<file path="config.mk">
export PLATFORM = ihp-sg13g2
export DESIGN_NAME = dmem_ctrl_flat
export DESIGN_NICKNAME = d
export VERILOG_FILES = /design/src/rtl/dmem_pkg.sv /design/src/rtl/dmem_if.sv /design/src/rtl/dmem_lane.sv /design/src/rtl/dmem_ctrl.sv /design/src/flat_wrapper.sv
export SDC_FILE = /design/constraint.sdc
export NUM_CORES = 1
export LEC_CHECK = 0
export BUFFER_PORTS_ARGS = -buffer_cell sg13g2_buf_1
export CAP_MARGIN = 30
export CORE_ASPECT_RATIO = 1.1
export CORE_UTILIZATION = 47
export CTS_CLUSTER_SIZE = 6
export DETAILED_ROUTE_END_ITERATION = 8
export GPL_TIMING_DRIVEN = 0
export PLACE_DENSITY = 0.9
export REMOVE_ABC_BUFFERS = 1
export SYNTH_ARGS = -nofsm -noshare
export SYNTH_HDL_FRONTEND = slang
export SYNTH_SLANG_ARGS = --single-unit
</file>
<file path="constraint.sdc">
create_clock -name iCLK -period 1.2 [get_ports iCLK]
set_input_delay 0.06 -clock iCLK [delete_from_list [all_inputs] [get_ports iCLK]]
set_output_delay 0.06 -clock iCLK [all_outputs]
set_load 0.02 [all_outputs]
</file>
<file path="src/rtl/dmem_pkg.sv">
// Shared definitions for the data-memory controller: FSM states, RV32I
// load/store funct3 codes and the funct3 legality check.
package dmem_pkg;

    typedef enum logic [2:0] {
        ST_IDLE,
        ST_RD,
        ST_WAIT,
        ST_WR,
        ST_RSP
    } dmemStateT;

    localparam logic [2:0] LB  = 3'd0;
    localparam logic [2:0] LH  = 3'd1;
    localparam logic [2:0] LW  = 3'd2;
    localparam logic [2:0] LBU = 3'd4;
    localparam logic [2:0] LHU = 3'd5;
    localparam logic [2:0] SB  = 3'd0;
    localparam logic [2:0] SH  = 3'd1;
    localparam logic [2:0] SW  = 3'd2;

    function automatic logic funcLegal(input logic isWr, input logic [2:0] func3);
        logic legal;
        if (isWr)
            legal = (func3 == SB) || (func3 == SH) || (func3 == SW);
        else
            legal = (func3 == LB) || (func3 == LH) || (func3 == LW) ||
                    (func3 == LBU) || (func3 == LHU);
        return legal;
    endfunction

endpackage

</file>
<file path="src/rtl/dmem_if.sv">
// Request/response handshake and RAM port bundle of dmem_ctrl; signal names
// keep the controller's original port names.
interface dmem_if #(parameter int unsigned AW = 8);
    logic          iREQ_VALID;
    logic          oREQ_READY;
    logic          iREQ_WR;
    logic [2:0]    iFUNC3;
    logic [31:0]   iADDR;
    logic [31:0]   iWDATA;
    logic          oRSP_VALID;
    logic [31:0]   oRSP_DATA;
    logic          oRSP_ERR;
    logic          oRAM_CE;
    logic          oRAM_RD;
    logic          oRAM_WR;
    logic [AW-1:0] oRAM_ADDR;
    logic [31:0]   oRAM_DATA;
    logic [31:0]   iRAM_DATA;

    modport slave (
        input  iREQ_VALID, iREQ_WR, iFUNC3, iADDR, iWDATA, iRAM_DATA,
        output oREQ_READY, oRSP_VALID, oRSP_DATA, oRSP_ERR,
               oRAM_CE, oRAM_RD, oRAM_WR, oRAM_ADDR, oRAM_DATA
    );

    modport master (
        output iREQ_VALID, iREQ_WR, iFUNC3, iADDR, iWDATA, iRAM_DATA,
        input  oREQ_READY, oRSP_VALID, oRSP_DATA, oRSP_ERR,
               oRAM_CE, oRAM_RD, oRAM_WR, oRAM_ADDR, oRAM_DATA
    );
endinterface

</file>
<file path="src/rtl/dmem_lane.sv">
// Byte/half-word lane logic: extracts and extends a load value from a RAM
// word, and merges store data into the addressed lane for read-modify-write.
module dmem_lane
    import dmem_pkg::*;
(
    input  logic [31:0] word,
    input  logic [1:0]  lane,
    input  logic [2:0]  func3,
    input  logic [31:0] storeData,
    output logic [31:0] loadVal,
    output logic [31:0] mergedWord
);

    logic [7:0]  byteSel;
    logic [15:0] halfSel;

    always_comb begin
        byteSel = word[{lane, 3'b000} +: 8];
        halfSel = lane[1] ? word[31:16] : word[15:0];

        loadVal = '0;
        case (func3)
            LB:      loadVal = {{24{byteSel[7]}}, byteSel};
            LH:      loadVal = {{16{halfSel[15]}}, halfSel};
            LW:      loadVal = word;
            LBU:     loadVal = {24'd0, byteSel};
            LHU:     loadVal = {16'd0, halfSel};
            default: loadVal = '0;
        endcase

        mergedWord = word;
        case (func3)
            SB: mergedWord[{lane, 3'b000} +: 8] = storeData[7:0];
            SH: begin
                if (lane[1])
                    mergedWord[31:16] = storeData[15:0];
                else
                    mergedWord[15:0] = storeData[15:0];
            end
            default: mergedWord = storeData;
        endcase
    end

endmodule

</file>
<file path="src/rtl/dmem_ctrl.sv">
// Sequential data-memory controller: one load/store at a time, RAM read,
// byte/half read-modify-write and write cycles. Optional macro
// DMEM_MISALIGN_TRAP_EN rejects misaligned half/word accesses.
module dmem_ctrl
    import dmem_pkg::*;
#(
    parameter int unsigned AW = 8
) (
    input logic   iCLK,
    input logic   iRST_N,
    dmem_if.slave bus
);

    dmemStateT     state, nextState;
    logic          reqWr;
    logic [2:0]    reqFunc3;
    logic [1:0]    reqLane;
    logic [AW-1:0] reqWordAddr;
    logic [31:0]   wordReg;
    logic [31:0]   rspData;
    logic          rspErr;
    logic          accept;
    logic          reqOk;
    logic [31:0]   loadVal;
    logic [31:0]   mergedWord;
    logic [31-AW-2:0] unusedAddrBits;

    assign unusedAddrBits = bus.iADDR[31:AW+2];
    assign accept = bus.iREQ_VALID && (state == ST_IDLE);

    always_comb begin
        reqOk = funcLegal(bus.iREQ_WR, bus.iFUNC3);
`ifdef DMEM_MISALIGN_TRAP_EN
        if ((bus.iFUNC3[1:0] == 2'b01) && bus.iADDR[0])
            reqOk = 1'b0;
        if ((bus.iFUNC3[1:0] == 2'b10) && (bus.iADDR[1:0] != 2'b00))
            reqOk = 1'b0;
`endif
    end

    // wordReg holds store data until WAIT replaces it with the merged word
    dmem_lane uLane (
        .word       (bus.iRAM_DATA),
        .lane       (reqLane),
        .func3      (reqFunc3),
        .storeData  (wordReg),
        .loadVal    (loadVal),
        .mergedWord (mergedWord)
    );

    always_ff @(posedge iCLK or negedge iRST_N) begin
        if (!iRST_N)
            state <= ST_IDLE;
        else
            state <= nextState;
    end

    always_comb begin
        nextState = state;
        case (state)
            ST_IDLE: begin
                if (accept) begin
                    if (!reqOk)
                        nextState = ST_RSP;
                    else if (bus.iREQ_WR && (bus.iFUNC3 == SW))
                        nextState = ST_WR;
                    else
                        nextState = ST_RD;
                end
            end
            ST_RD:   nextState = ST_WAIT;
            ST_WAIT: nextState = reqWr ? ST_WR : ST_RSP;
            ST_WR:   nextState = ST_RSP;
            ST_RSP:  nextState = ST_IDLE;
            default: nextState = ST_IDLE;
        endcase
    end

    always_ff @(posedge iCLK or negedge iRST_N) begin
        if (!iRST_N) begin
            reqWr       <= 1'b0;
            reqFunc3    <= '0;
            reqLane     <= '0;
            reqWordAddr <= '0;
            wordReg     <= '0;
            rspData     <= '0;
            rspErr      <= 1'b0;
        end else begin
            case (state)
                ST_IDLE: begin
                    if (accept) begin
                        reqWr       <= bus.iREQ_WR;
                        reqFunc3    <= bus.iFUNC3;
                        reqLane     <= bus.iADDR[1:0];
                        reqWordAddr <= bus.iADDR[AW+1:2];
                        wordReg     <= bus.iWDATA;
                        if (!reqOk) begin
                            rspData <= '0;
                            rspErr  <= 1'b1;
                        end
                    end
                end
                ST_WAIT: begin
                    if (reqWr) begin
                        wordReg <= mergedWord;
                    end else begin
                        rspData <= loadVal;
                        rspErr  <= 1'b0;
                    end
                end
                ST_WR: begin
                    rspData <= '0;
                    rspErr  <= 1'b0;
                end
                default: ;
            endcase
        end
    end

    assign bus.oREQ_READY = (state == ST_IDLE);
    assign bus.oRSP_VALID = (state == ST_RSP);
    assign bus.oRSP_DATA  = rspData;
    assign bus.oRSP_ERR   = rspErr;
    assign bus.oRAM_CE    = (state == ST_RD) || (state == ST_WR);
    assign bus.oRAM_RD    = (state == ST_RD);
    assign bus.oRAM_WR    = (state == ST_WR);
    assign bus.oRAM_ADDR  = reqWordAddr;
    assign bus.oRAM_DATA  = wordReg;

endmodule

</file>
<file path="src/flat_wrapper.sv">
// flat-port wrapper written by rule: the top's interface ports become plain ports
module dmem_ctrl_flat import dmem_pkg::*;
#(
    parameter int unsigned AW = 8
)
  (iCLK, iRST_N, bus_iREQ_VALID, bus_iREQ_WR, bus_iFUNC3, bus_iADDR, bus_iWDATA, bus_iRAM_DATA, bus_oREQ_READY, bus_oRSP_VALID, bus_oRSP_DATA, bus_oRSP_ERR, bus_oRAM_CE, bus_oRAM_RD, bus_oRAM_WR, bus_oRAM_ADDR, bus_oRAM_DATA);
  dmem_if #(.AW(AW)) bus_i ();
  input logic iCLK;
  input logic iRST_N;
  input wire logic [$bits(bus_i.iREQ_VALID)-1:0] bus_iREQ_VALID;
  input wire logic [$bits(bus_i.iREQ_WR)-1:0] bus_iREQ_WR;
  input wire logic [$bits(bus_i.iFUNC3)-1:0] bus_iFUNC3;
  input wire logic [$bits(bus_i.iADDR)-1:0] bus_iADDR;
  input wire logic [$bits(bus_i.iWDATA)-1:0] bus_iWDATA;
  input wire logic [$bits(bus_i.iRAM_DATA)-1:0] bus_iRAM_DATA;
  output wire logic [$bits(bus_i.oREQ_READY)-1:0] bus_oREQ_READY;
  output wire logic [$bits(bus_i.oRSP_VALID)-1:0] bus_oRSP_VALID;
  output wire logic [$bits(bus_i.oRSP_DATA)-1:0] bus_oRSP_DATA;
  output wire logic [$bits(bus_i.oRSP_ERR)-1:0] bus_oRSP_ERR;
  output wire logic [$bits(bus_i.oRAM_CE)-1:0] bus_oRAM_CE;
  output wire logic [$bits(bus_i.oRAM_RD)-1:0] bus_oRAM_RD;
  output wire logic [$bits(bus_i.oRAM_WR)-1:0] bus_oRAM_WR;
  output wire logic [$bits(bus_i.oRAM_ADDR)-1:0] bus_oRAM_ADDR;
  output wire logic [$bits(bus_i.oRAM_DATA)-1:0] bus_oRAM_DATA;
  assign bus_i.iREQ_VALID = bus_iREQ_VALID;
  assign bus_i.iREQ_WR = bus_iREQ_WR;
  assign bus_i.iFUNC3 = bus_iFUNC3;
  assign bus_i.iADDR = bus_iADDR;
  assign bus_i.iWDATA = bus_iWDATA;
  assign bus_i.iRAM_DATA = bus_iRAM_DATA;
  assign bus_oREQ_READY = bus_i.oREQ_READY;
  assign bus_oRSP_VALID = bus_i.oRSP_VALID;
  assign bus_oRSP_DATA = bus_i.oRSP_DATA;
  assign bus_oRSP_ERR = bus_i.oRSP_ERR;
  assign bus_oRAM_CE = bus_i.oRAM_CE;
  assign bus_oRAM_RD = bus_i.oRAM_RD;
  assign bus_oRAM_WR = bus_i.oRAM_WR;
  assign bus_oRAM_ADDR = bus_i.oRAM_ADDR;
  assign bus_oRAM_DATA = bus_i.oRAM_DATA;
  dmem_ctrl #(.AW(AW)) u_core (.iCLK(iCLK), .iRST_N(iRST_N), .bus(bus_i));
endmodule
</file>
Word-level counts from Yosys, hierarchy flattened

Cells that the tools add are included.

Register bits: 82
Bits in latches: 0
RAM bits: 0
ROM bits: 0
Input port bits: 103
Output and inout port bits: 78
Logic and storage cells: 70
Memories: 0

Add/subtract/negate cells: 1
Multiply operators: 0
Div/mod/pow operators: 0
$lt $le $gt $ge: 0
Equality and inequality tests: 18
Shift-type cells: 3
Muxes and demuxes: 23
Bitwise gates (word level): 0
Reductions and logical operators: 16

Operators by type and width:

| cell                                                                    | number |
|---|---|
| 32-bit two-way mux                                                      | 5 |
| 32-bit one-hot mux with 5 select lines                                  | 1 |
| 32-bit one-hot mux with 2 select lines                                  | 2 |
| 32-bit one-hot mux with 3 select lines                                  | 1 |
| 16-bit two-way mux                                                      | 3 |
| 32-bit bitwise mux                                                      | 1 |
| 8-bit by 7-bit variable shift with 32-bit output (first input constant) | 1 |
| 32-bit by 6-bit indexed part select with 8-bit output                   | 1 |
| 8-bit by 7-bit indexed part select with 32-bit output                   | 1 |
| 3-bit equality test (second input constant)                             | 5 |
| 3-bit by 2-bit equality test with 1-bit output (second input constant)  | 4 |
| 3-bit one-hot mux with 4 select lines                                   | 1 |
| 3-bit by 1-bit equality test with 1-bit output (second input constant)  | 3 |
| 3-bit logical NOT                                                       | 3 |
| 3-bit two-way mux                                                       | 3 |
| 4-bit AND reduction                                                     | 2 |
| 5-bit negator with 7-bit output                                         | 1 |
| 1-bit logical OR                                                        | 5 |
| 5-bit AND reduction                                                     | 1 |
| 1-bit two-way mux                                                       | 4 |
| 2-bit by 1-bit != test with 1-bit output (second input constant)        | 2 |
| 2-bit != test (second input constant)                                   | 2 |
| 3-bit by 2-bit != test with 1-bit output (second input constant)        | 1 |
| 3-bit != test (second input constant)                                   | 1 |
| 6 further kinds                                                         | 7 |

Logic depth before layout (Yosys ltp)

Gate-level depths: netlist of the first run.

Word-level depth: 9
Depth in mapped cells: 10

Hierarchy

Synthesis of the first run repeated with hierarchy kept, for this count alone.

Cell total of the unflattened synthesis: 489
Area, all modules: 9,239.4 um2

Modules (own cells, without submodules):

| module    | instances | cells each | area an instance (um2) |
|---|---|---|---|
| dmem_ctrl | 1         | 271        | 6,938.2 |
| dmem_lane | 1         | 218        | 2,301.2 |

Least setup slack after synthesis of the first run

Ideal clock, no wire load.

Path type: register -> register
From: register u_core.state[2]
To: register u_core.wordReg[6] (netlist: u_core.bus.oRAM_DATA[6])
Arrival: 1,125 ps
Data required time: 1,078 ps
Setup slack: -47 ps
Stages on the path, launching flop included: 11
Buffers on the path: 5
Clock period less this slack: 1,247 ps
Cell sequence: dfrbpq_1 > buf_8 > nand2b_2 > buf_8 > or3_1 > buf_4 > and2_1 > buf_4 > a21oi_2 > buf_8 > mux2_1

Word-level cells in the longest chain between the ends: 4
Elaborated cells between the ends (all ways): 10
Those cells by class: eq/ne (5); mux (1); reduce/logical (4)

Ends and longest elaborated chain:

| item                                               | RTL line                         | source |
|---|---|---|
| start, declared                                    | dmem_ctrl.sv:14                  | `dmemStateT state, nextState;` |
| start signal, assigned                             | dmem_ctrl.sv:55                  | `state <= nextState;` |
| 3-bit logical NOT                                  | dmem_ctrl.sv:29, dmem_ctrl.sv:89 |  |
| 1-bit logical AND                                  | dmem_ctrl.sv:29                  | `assign accept = bus.iREQ_VALID && (state == ST_IDLE);` |
| 2-bit by 1-bit != test with 1-bit output (no line) | -                                |  |
| 5-bit AND reduction (no line)                      | -                                |  |
| end signal, assigned                               | dmem_ctrl.sv:96                  | `wordReg <= bus.iWDATA;` |
| end signal, assigned                               | dmem_ctrl.sv:105                 | `wordReg <= mergedWord;` |
| end, declared                                      | dmem_ctrl.sv:19                  | `logic [31:0] wordReg;` |

Parallel ways exist; a longest one is shown, timed or not.
A chain may end at the register's enable or synchronous reset.

Worst setup path after layout of the first run

From: register u_core.state[0]
To: register u_core.wordReg[13] (netlist: u_core.bus.oRAM_DATA[13])

Same word-level chain as after synthesis.

==> results of run 1 <==
## kinds of logic (layout without fill, tap and decap cells)
family,Yosys count,in the layout
compound gates,175,175
simple gates,140,140
mux,38,38
buf+inv,68,384
flops,82,82
## tightest hold or removal path, cell delays in order
cell,delay (ns)
buf_1,0.10
a21oi_1,0.09
o21ai_1,0.06
## power groups by stage
stage	combinational, mW	clock, mW	sequential [mW]
after detailed placement	5.20	0	6.15
after global placement	4.62	0	6.25
final	7.50	1.85	6.26
after floorplan	2.55	0	6.77
after CTS	6.19	1.81	6.14
after global routing	7.89	1.96	6.33
## sequential cells by signal (all words and copies together) (netlist names)
signal,flops
u_core.bus.oRAM_DATA,32
u_core.bus.oRAM_ADDR,8
u_core.bus.oRSP_ERR,1
u_core.state,3
u_core.reqFunc3,3
u_core.bus.oRSP_DATA,32
u_core.reqWr,1
u_core.reqLane,2
## repair_timing
| action | in CTS | in global routing |
|---|---|---|
| hold buffers | 47 | 0 |
| resized for setup | 96 | 65 |
| pin swaps | 21 | 49 |
| endpoints found under the hold margin | 47 | 0 |
| setup buffers | 46 | 35 |
| endpoints found under the setup margin | 75 | 67 |
## per-stage QoR
stage	setup slack, ns	utilization (%)
detailed placement	-0.812	54.4
global route	-0.313	69.9
finish	-0.270	69.9
CTS	-0.151	66.2
floorplan	-0.579	-
global placement	-1.01	52.0
## worst paths after layout
check / startpoint / end / slack [ns] / depth (start not counted)
setup reg to reg: u_core.state[0] / u_core.bus.oRAM_DATA[13] / -0.27 / 9
setup / recovery: u_core.state[0] / u_core.bus.oRAM_DATA[13] / -0.27 / 9
min in group asynchronous: iRST_N / u_core.bus.oRSP_DATA[9] / 0.11 / 2
hold / removal: bus_iRAM_DATA[21] / u_core.bus.oRSP_DATA[21] / 0.009 / 3
hold reg to reg: u_core.bus.oRSP_DATA[21] / u_core.bus.oRSP_DATA[21] / 0.29 / 2
max in group asynchronous: iRST_N / u_core.bus.oRAM_DATA[7] / 0.52 / 4
## routing by layer
metal | part of all wire [%] | global-route usage, %
Metal4 | 17 | 1.99
Metal5 | 0.35 | 0
Metal3 | 39 | 18.6
Metal2 | 44 | 31.9
## cells in the mapped netlist, drive strengths merged
| master | count | area share (%) |
|---|---|---|
| and3 | 1 | 0.15 |
| a221oi | 27 | 4.7 |
| o21ai | 85 | 9.2 |
| nor2b | 15 | 1.6 |
| a21oi | 42 | 4.6 |
| and4 | 1 | 0.17 |
| inv | 19 | 1.2 |
| a21o | 13 | 2.0 |
| and2 | 20 | 2.2 |
| mux2 | 38 | 8.2 |
| nand2b | 15 | 1.7 |
| nand2 | 52 | 4.5 |
| buf | 49 | 6.8 |
| nor4 | 1 | 0.26 |
| dfrbpq | 82 | 48 |
| or3 | 2 | 0.30 |
| nand3b | 2 | 0.30 |
| nor3 | 7 | 0.93 |
| or2 | 2 | 0.22 |
| nand3 | 6 | 0.65 |
| a22oi | 8 | 1.0 |
| nand4 | 1 | 0.13 |
| nor2 | 15 | 1.3 |
## layout make-up
| cell class | count | share of cell area (%) |
|---|---|---|
| clock buffers | 17 | 3.25 |
| clock inverters | 14 | 0.632 |
| inverters | 19 | 0.887 |
| multi-input cells | 353 | 32.2 |
| flip-flops and latches | 82 | 33.4 |
| repair buffers | 334 | 29.6 |
## cells in the final DEF (no fill, tap or decap)
cell	n
and3_1	1
dlygate4sd3_1	47
inv_2	2
nand2_2	12
a21oi_1	22
nand2b_2	3
nand3b_1	2
a22oi_1	8
nor2b_1	13
nor2b_2	2
and2_2	4
dfrbpq_1	76
a21oi_2	20
dfrbpq_2	6
or3_1	2
mux2_1	35
or2_1	2
nand3_1	6
and2_1	16
inv_1	31
a221oi_1	27
nand2b_1	12
buf_8	41
buf_2	15
and4_1	1
nor3_2	3
nor4_2	1
buf_16	6
buf_4	9
a21o_1	13
nor2_1	14
mux2_2	3
nor2_2	1
nor3_1	4
nand2_1	40
o21ai_1	85
buf_1	233
nand4_1	1
==> impl_metrics.yaml, run 1 <==
sta:
  fin_setup_tns_ns: -9.03
  tightest_slew_ns: 0.274
  slew-limit-headroom_pct: 89.1
  setup_ws_ns: -0.270
  final_hold_viol_count: 0
  min_period_ns: 1.47
  holdWs_ns: 0.00927
  drv_slew: 0
  fmax_mhz: 680
  drv_fanout: 1
  fin_worst_skew_ns: 0.00847
  setup_violations: 66
  post-route-period-util_pct: 122
  rsz0062_at_grt: "yes"
power:
  power.switching_mw: 5.76
  combPwrFrac_pct: 48.0
  swShare_pct: 36.9
  clock_power_share_pct: 11.8
  p_int_mw: 9.86
  pwr_density_cell_nw_per_um2: 1290
  vdd_ir_drop_max_uv: 17900
  p_leak_nw: 447
  power_frac_seq_pct: 40.1
  power.total_mw: 15.6
drt:
  antenna_left: 0
  routed_wl_um: 30800
  metal2_length_um: 13400
  vias: 5916
  route.detailed.drc: 0
  wire_per_inst_um: 37.7
  drt_iter0_drc: 783
  routed_via_density: 7.22
  dr.pass1.iters: 5
  wl_metal4_um: 5200
  dr_wl_metal3_um: 12100
floorplan:
  fp.coreArea_um2: 17200
  die_x_um: 162
  num_rows: 36
  start_util_pct: 48.7
  die-area_um2: 28400
  die_h_um: 175
  tapCellCount: 0
  io_pins: 181
synthesis:
  synthXorXnorAreaFrac_pct: 0
  yosysSeqAreaShare_pct: 47.9
  synth_cells: 503
  synth_comb_area_leader: "compound AO/OA/AOI/OAI gates"
  ys_seq_elements: 82
  synth-simple-area-share_pct: 14.4
  synth.area.mux_share_pct: 8.22
  synth-compound-area-share_pct: 21.5
  yosysUniqueCellTypes: 30
  syn_area_um2: 8390
  yosysWarnings: 1
  syn_avg_cell_area_um2: 16.7
worst_setup_path:
  crit_family: "buffers and inverters"
  worstPathRequired_ns: 1.40
  crit_slowest_cell: "or3_1"
  end_kind: "flip-flop"
  crit_chain: "buf_8 -> nand2b_2 -> or3_1 -> buf_8 -> buf_16 -> a22oi_1 -> buf_2 -> o21ai_1 -> o21ai_1"
  crit_type: "flip-flop to flip-flop"
  critical_path_arrival_ns: 1.67
  critPathMaxStageDelay_ns: 0.21
  crit_path_start_kind: "flip-flop"
  critPathBufInv: 4
  cp_max_fo: 8
run_status:
  violations: "max-fanout violations, negative setup slack"
  outcome: "complete, but fails checks"
global_routing:
  antenna_found_initial: 0
  grt_pass1_vias: 5329
  grt_start_max_net_pins: 17
  grt_usage_pct: 12.7
  grt.overflow.total: 0
  grt_pass1_wl_um: 40200
finish:
  fin_nets: 910
  multi_input_area_um2: 3890
  regArea_um2: 4030
  drive_above_1_share_pct: 15.6
  syn_to_final_growth_pct: 43.7
  design_area_um2: 12100
  layoutNonFillerInstCount: 819
  num_antenna_cells: 0
  fill_cells: 690
clock_network:
  cts.path.max_buffers: 2
  cts_sinks: 82
  cts_root_buf: "buf_4"
  ctsHtreeMaxLevel: 4
  cts_tree: "built"
  cts_inserted_buffers: 17
  clk_pin_slew_ns: 0.04
  clock_latency_ns: 0.34
min_path:
  hold_class: "primary input to flip-flop"
placed_design:
  portBuffers: 158
  dp.cells: 668
  place.gp.congestion: 0.589
  placed_area_um2: 9380
  dp_hpwl_um: 18900
job:
  cap_violations: 0
Note: power is estimated with default switching activity, not from simulation.
==> run 2, diff against run 1 <==
--- a/config.mk
+++ b/config.mk
@@ -14,6 +14,7 @@
 export GPL_TIMING_DRIVEN = 0
 export PLACE_DENSITY = 0.9
 export REMOVE_ABC_BUFFERS = 1
+export SETUP_SLACK_MARGIN = 0.05
 export SYNTH_ARGS = -nofsm -noshare
 export SYNTH_HDL_FRONTEND = slang
 export SYNTH_SLANG_ARGS = --single-unit
==> run 2 against run 1 <==
The run still ends with max-fanout violations, negative setup slack unresolved. Total power fell by 2.6%. Global-route usage fell by 0.12 points. Clock skew barely moved. Final cell count fell by 1.5%. Critical path depth rose by 1. Largest cell class unchanged.
==> impl_metrics.yaml, run 2 (synthesis gave the netlist of run 1 again) <==
sta:
  slew-limit-headroom_pct: 87.9
  min_period_ns: 1.46
  final_hold_viol_count: 0
  tightest_slew_ns: 0.303
  rsz0062_at_grt: "yes"
  fmax_mhz: 687
  setup_ws_ns: -0.255
  post-route-period-util_pct: 121
  fin_setup_tns_ns: -11.24
  fin_worst_skew_ns: 0.00836
  drv_fanout: 1
  drv_slew: 0
  holdWs_ns: 0.00521
  setup_violations: 65
floorplan:
  die_h_um: 175
  tapCellCount: 0
  start_util_pct: 48.7
  fp.coreArea_um2: 17200
  num_rows: 36
  io_pins: 181
  die_x_um: 162
  die-area_um2: 28400
worst_setup_path:
  critical_path_arrival_ns: 1.67
  crit_path_start_kind: "flip-flop"
  worstPathRequired_ns: 1.41
  cp_max_fo: 8
  crit_type: "flip-flop to flip-flop"
  end_kind: "flip-flop"
power:
  pwr_density_cell_nw_per_um2: 1290
  vdd_ir_drop_max_uv: 21700
  p_leak_nw: 457
drt:
  highest-signal-layer: "Metal5"
  dr_wl_metal3_um: 11800
  wl_metal4_um: 5180
  antenna_left: 0
  wire_per_inst_um: 36.9
  drt_iter0_drc: 573
  route.detailed.drc: 0
  metal2_length_um: 12700
  vias: 5789
  dr.pass1.iters: 5
  routed_wl_um: 29800
  routed_via_density: 7.17
min_path:
  hold_class: "primary input to flip-flop"
finish:
  fin_nets: 898
  drive_above_1_share_pct: 15.0
  final_cell_mix: "221 x buf_1, 85 x o21ai_1, 76 x dfrbpq_1, 47 x dlygate4sd3_1"
  design_area_um2: 11800
  num_antenna_cells: 0
  final_common_cell: "buf_1"
  syn_to_final_growth_pct: 41.0
global_routing:
  grt_pass1_vias: 5278
  grt_start_max_net_pins: 17
  grt_pass1_wl_um: 39700
  antenna_found_initial: 0
  grt_usage_pct: 12.6
  grt.overflow.total: 0
clock_network:
  ctsHtreeMaxLevel: 4
  clock_latency_ns: 0.34
  cts.path.max_buffers: 2
  clk_pin_slew_ns: 0.04
  cts_tree: "built"
  cts_sinks: 82
  cts_root_buf: "buf_4"
  cts_inserted_buffers: 17
run_status:
  violations: "max-fanout violations, negative setup slack"
  outcome: "complete, but fails checks"
placed_design:
  place.gp.congestion: 0.589
  dp_hpwl_um: 18900
  placed_area_um2: 9380
  portBuffers: 158
  place_ws_ns: -0.812
job:
  cap_violations: 0
run 2: cell types whose count changed in the layout (fill, tap and decap cells not counted), sizes merged:
cell and change:
buf -12
run 2: per-stage QoR:
step | utilization [%] | total power [mW] | std cells
after global placement | 52.0 | 10.9 | 612
after CTS | 66.3 | 14.2 | 789
final | 68.6 | 15.2 | 807
after detailed placement | 54.4 | 11.4 | 668
after floorplan | - | 9.32 | 454
after global routing | 68.6 | 15.8 | 807
run 2: critical path: stages (launching register included):
cell and delay, ns:
dfrbpq_2 0.19, buf_8 0.08, nand2b_1 0.12, or3_1 0.23
buf_8 0.11, buf_16 0.07, and2_2 0.09, buf_8 0.08
a21oi_2 0.08, buf_8 0.11, mux2_1 0.18
run 2: what timing repair did:
action	4_1_cts	5_1_grt
pin swaps	22	32
hold endpoints to repair	47	0
endpoints found under the setup margin	75	77
hold buffers	47	0
resized for setup	97	53
setup buffers	47	22
run 2: cell type report:
cell class | count | area [um2]
Inverter | 19 | 107
Clock inverter | 14 | 76.2
Sequential cell | 82 | 4030
Clock buffer | 17 | 392
Multi-Input combinational cell | 353 | 3850
Timing Repair Buffer | 322 | 3390
Fill cell | 707 | 5410
run 2: where the power goes:
group	internal (mW)	switching (mW)
combinational	3.07	4.08
sequential	5.57	0.670
clock	1.04	0.789
total	9.68	5.54
run 2: path summary, 6_finish.rpt:
| kind | from | endpoint | slack [ns] | cells past startpoint |
|---|---|---|---|---|
| worst min-delay path | bus_iRAM_DATA[21] | u_core.bus.oRSP_DATA[21] | 0.005 | 3 |
| min in group asynchronous | iRST_N | u_core.bus.oRSP_DATA[9] | 0.13 | 2 |
| worst min register to register | u_core.bus.oRAM_DATA[23] | u_core.bus.oRAM_DATA[23] | 0.29 | 2 |
| worst max-delay path | u_core.state[0] | u_core.bus.oRAM_DATA[3] | -0.26 | 10 |
| worst max register to register | u_core.state[0] | u_core.bus.oRAM_DATA[3] | -0.26 | 10 |
| max in group asynchronous | iRST_N | u_core.bus.oRAM_DATA[12] | 0.50 | 4 |
run 2: per-layer routing:
layer / up-vias / global-route usage (%)
Metal1: 2443 / -
Metal2: 2711 / 31.2
Metal3: 605 / 18.7
Metal4: 30 / 1.98
Metal5: - / 0
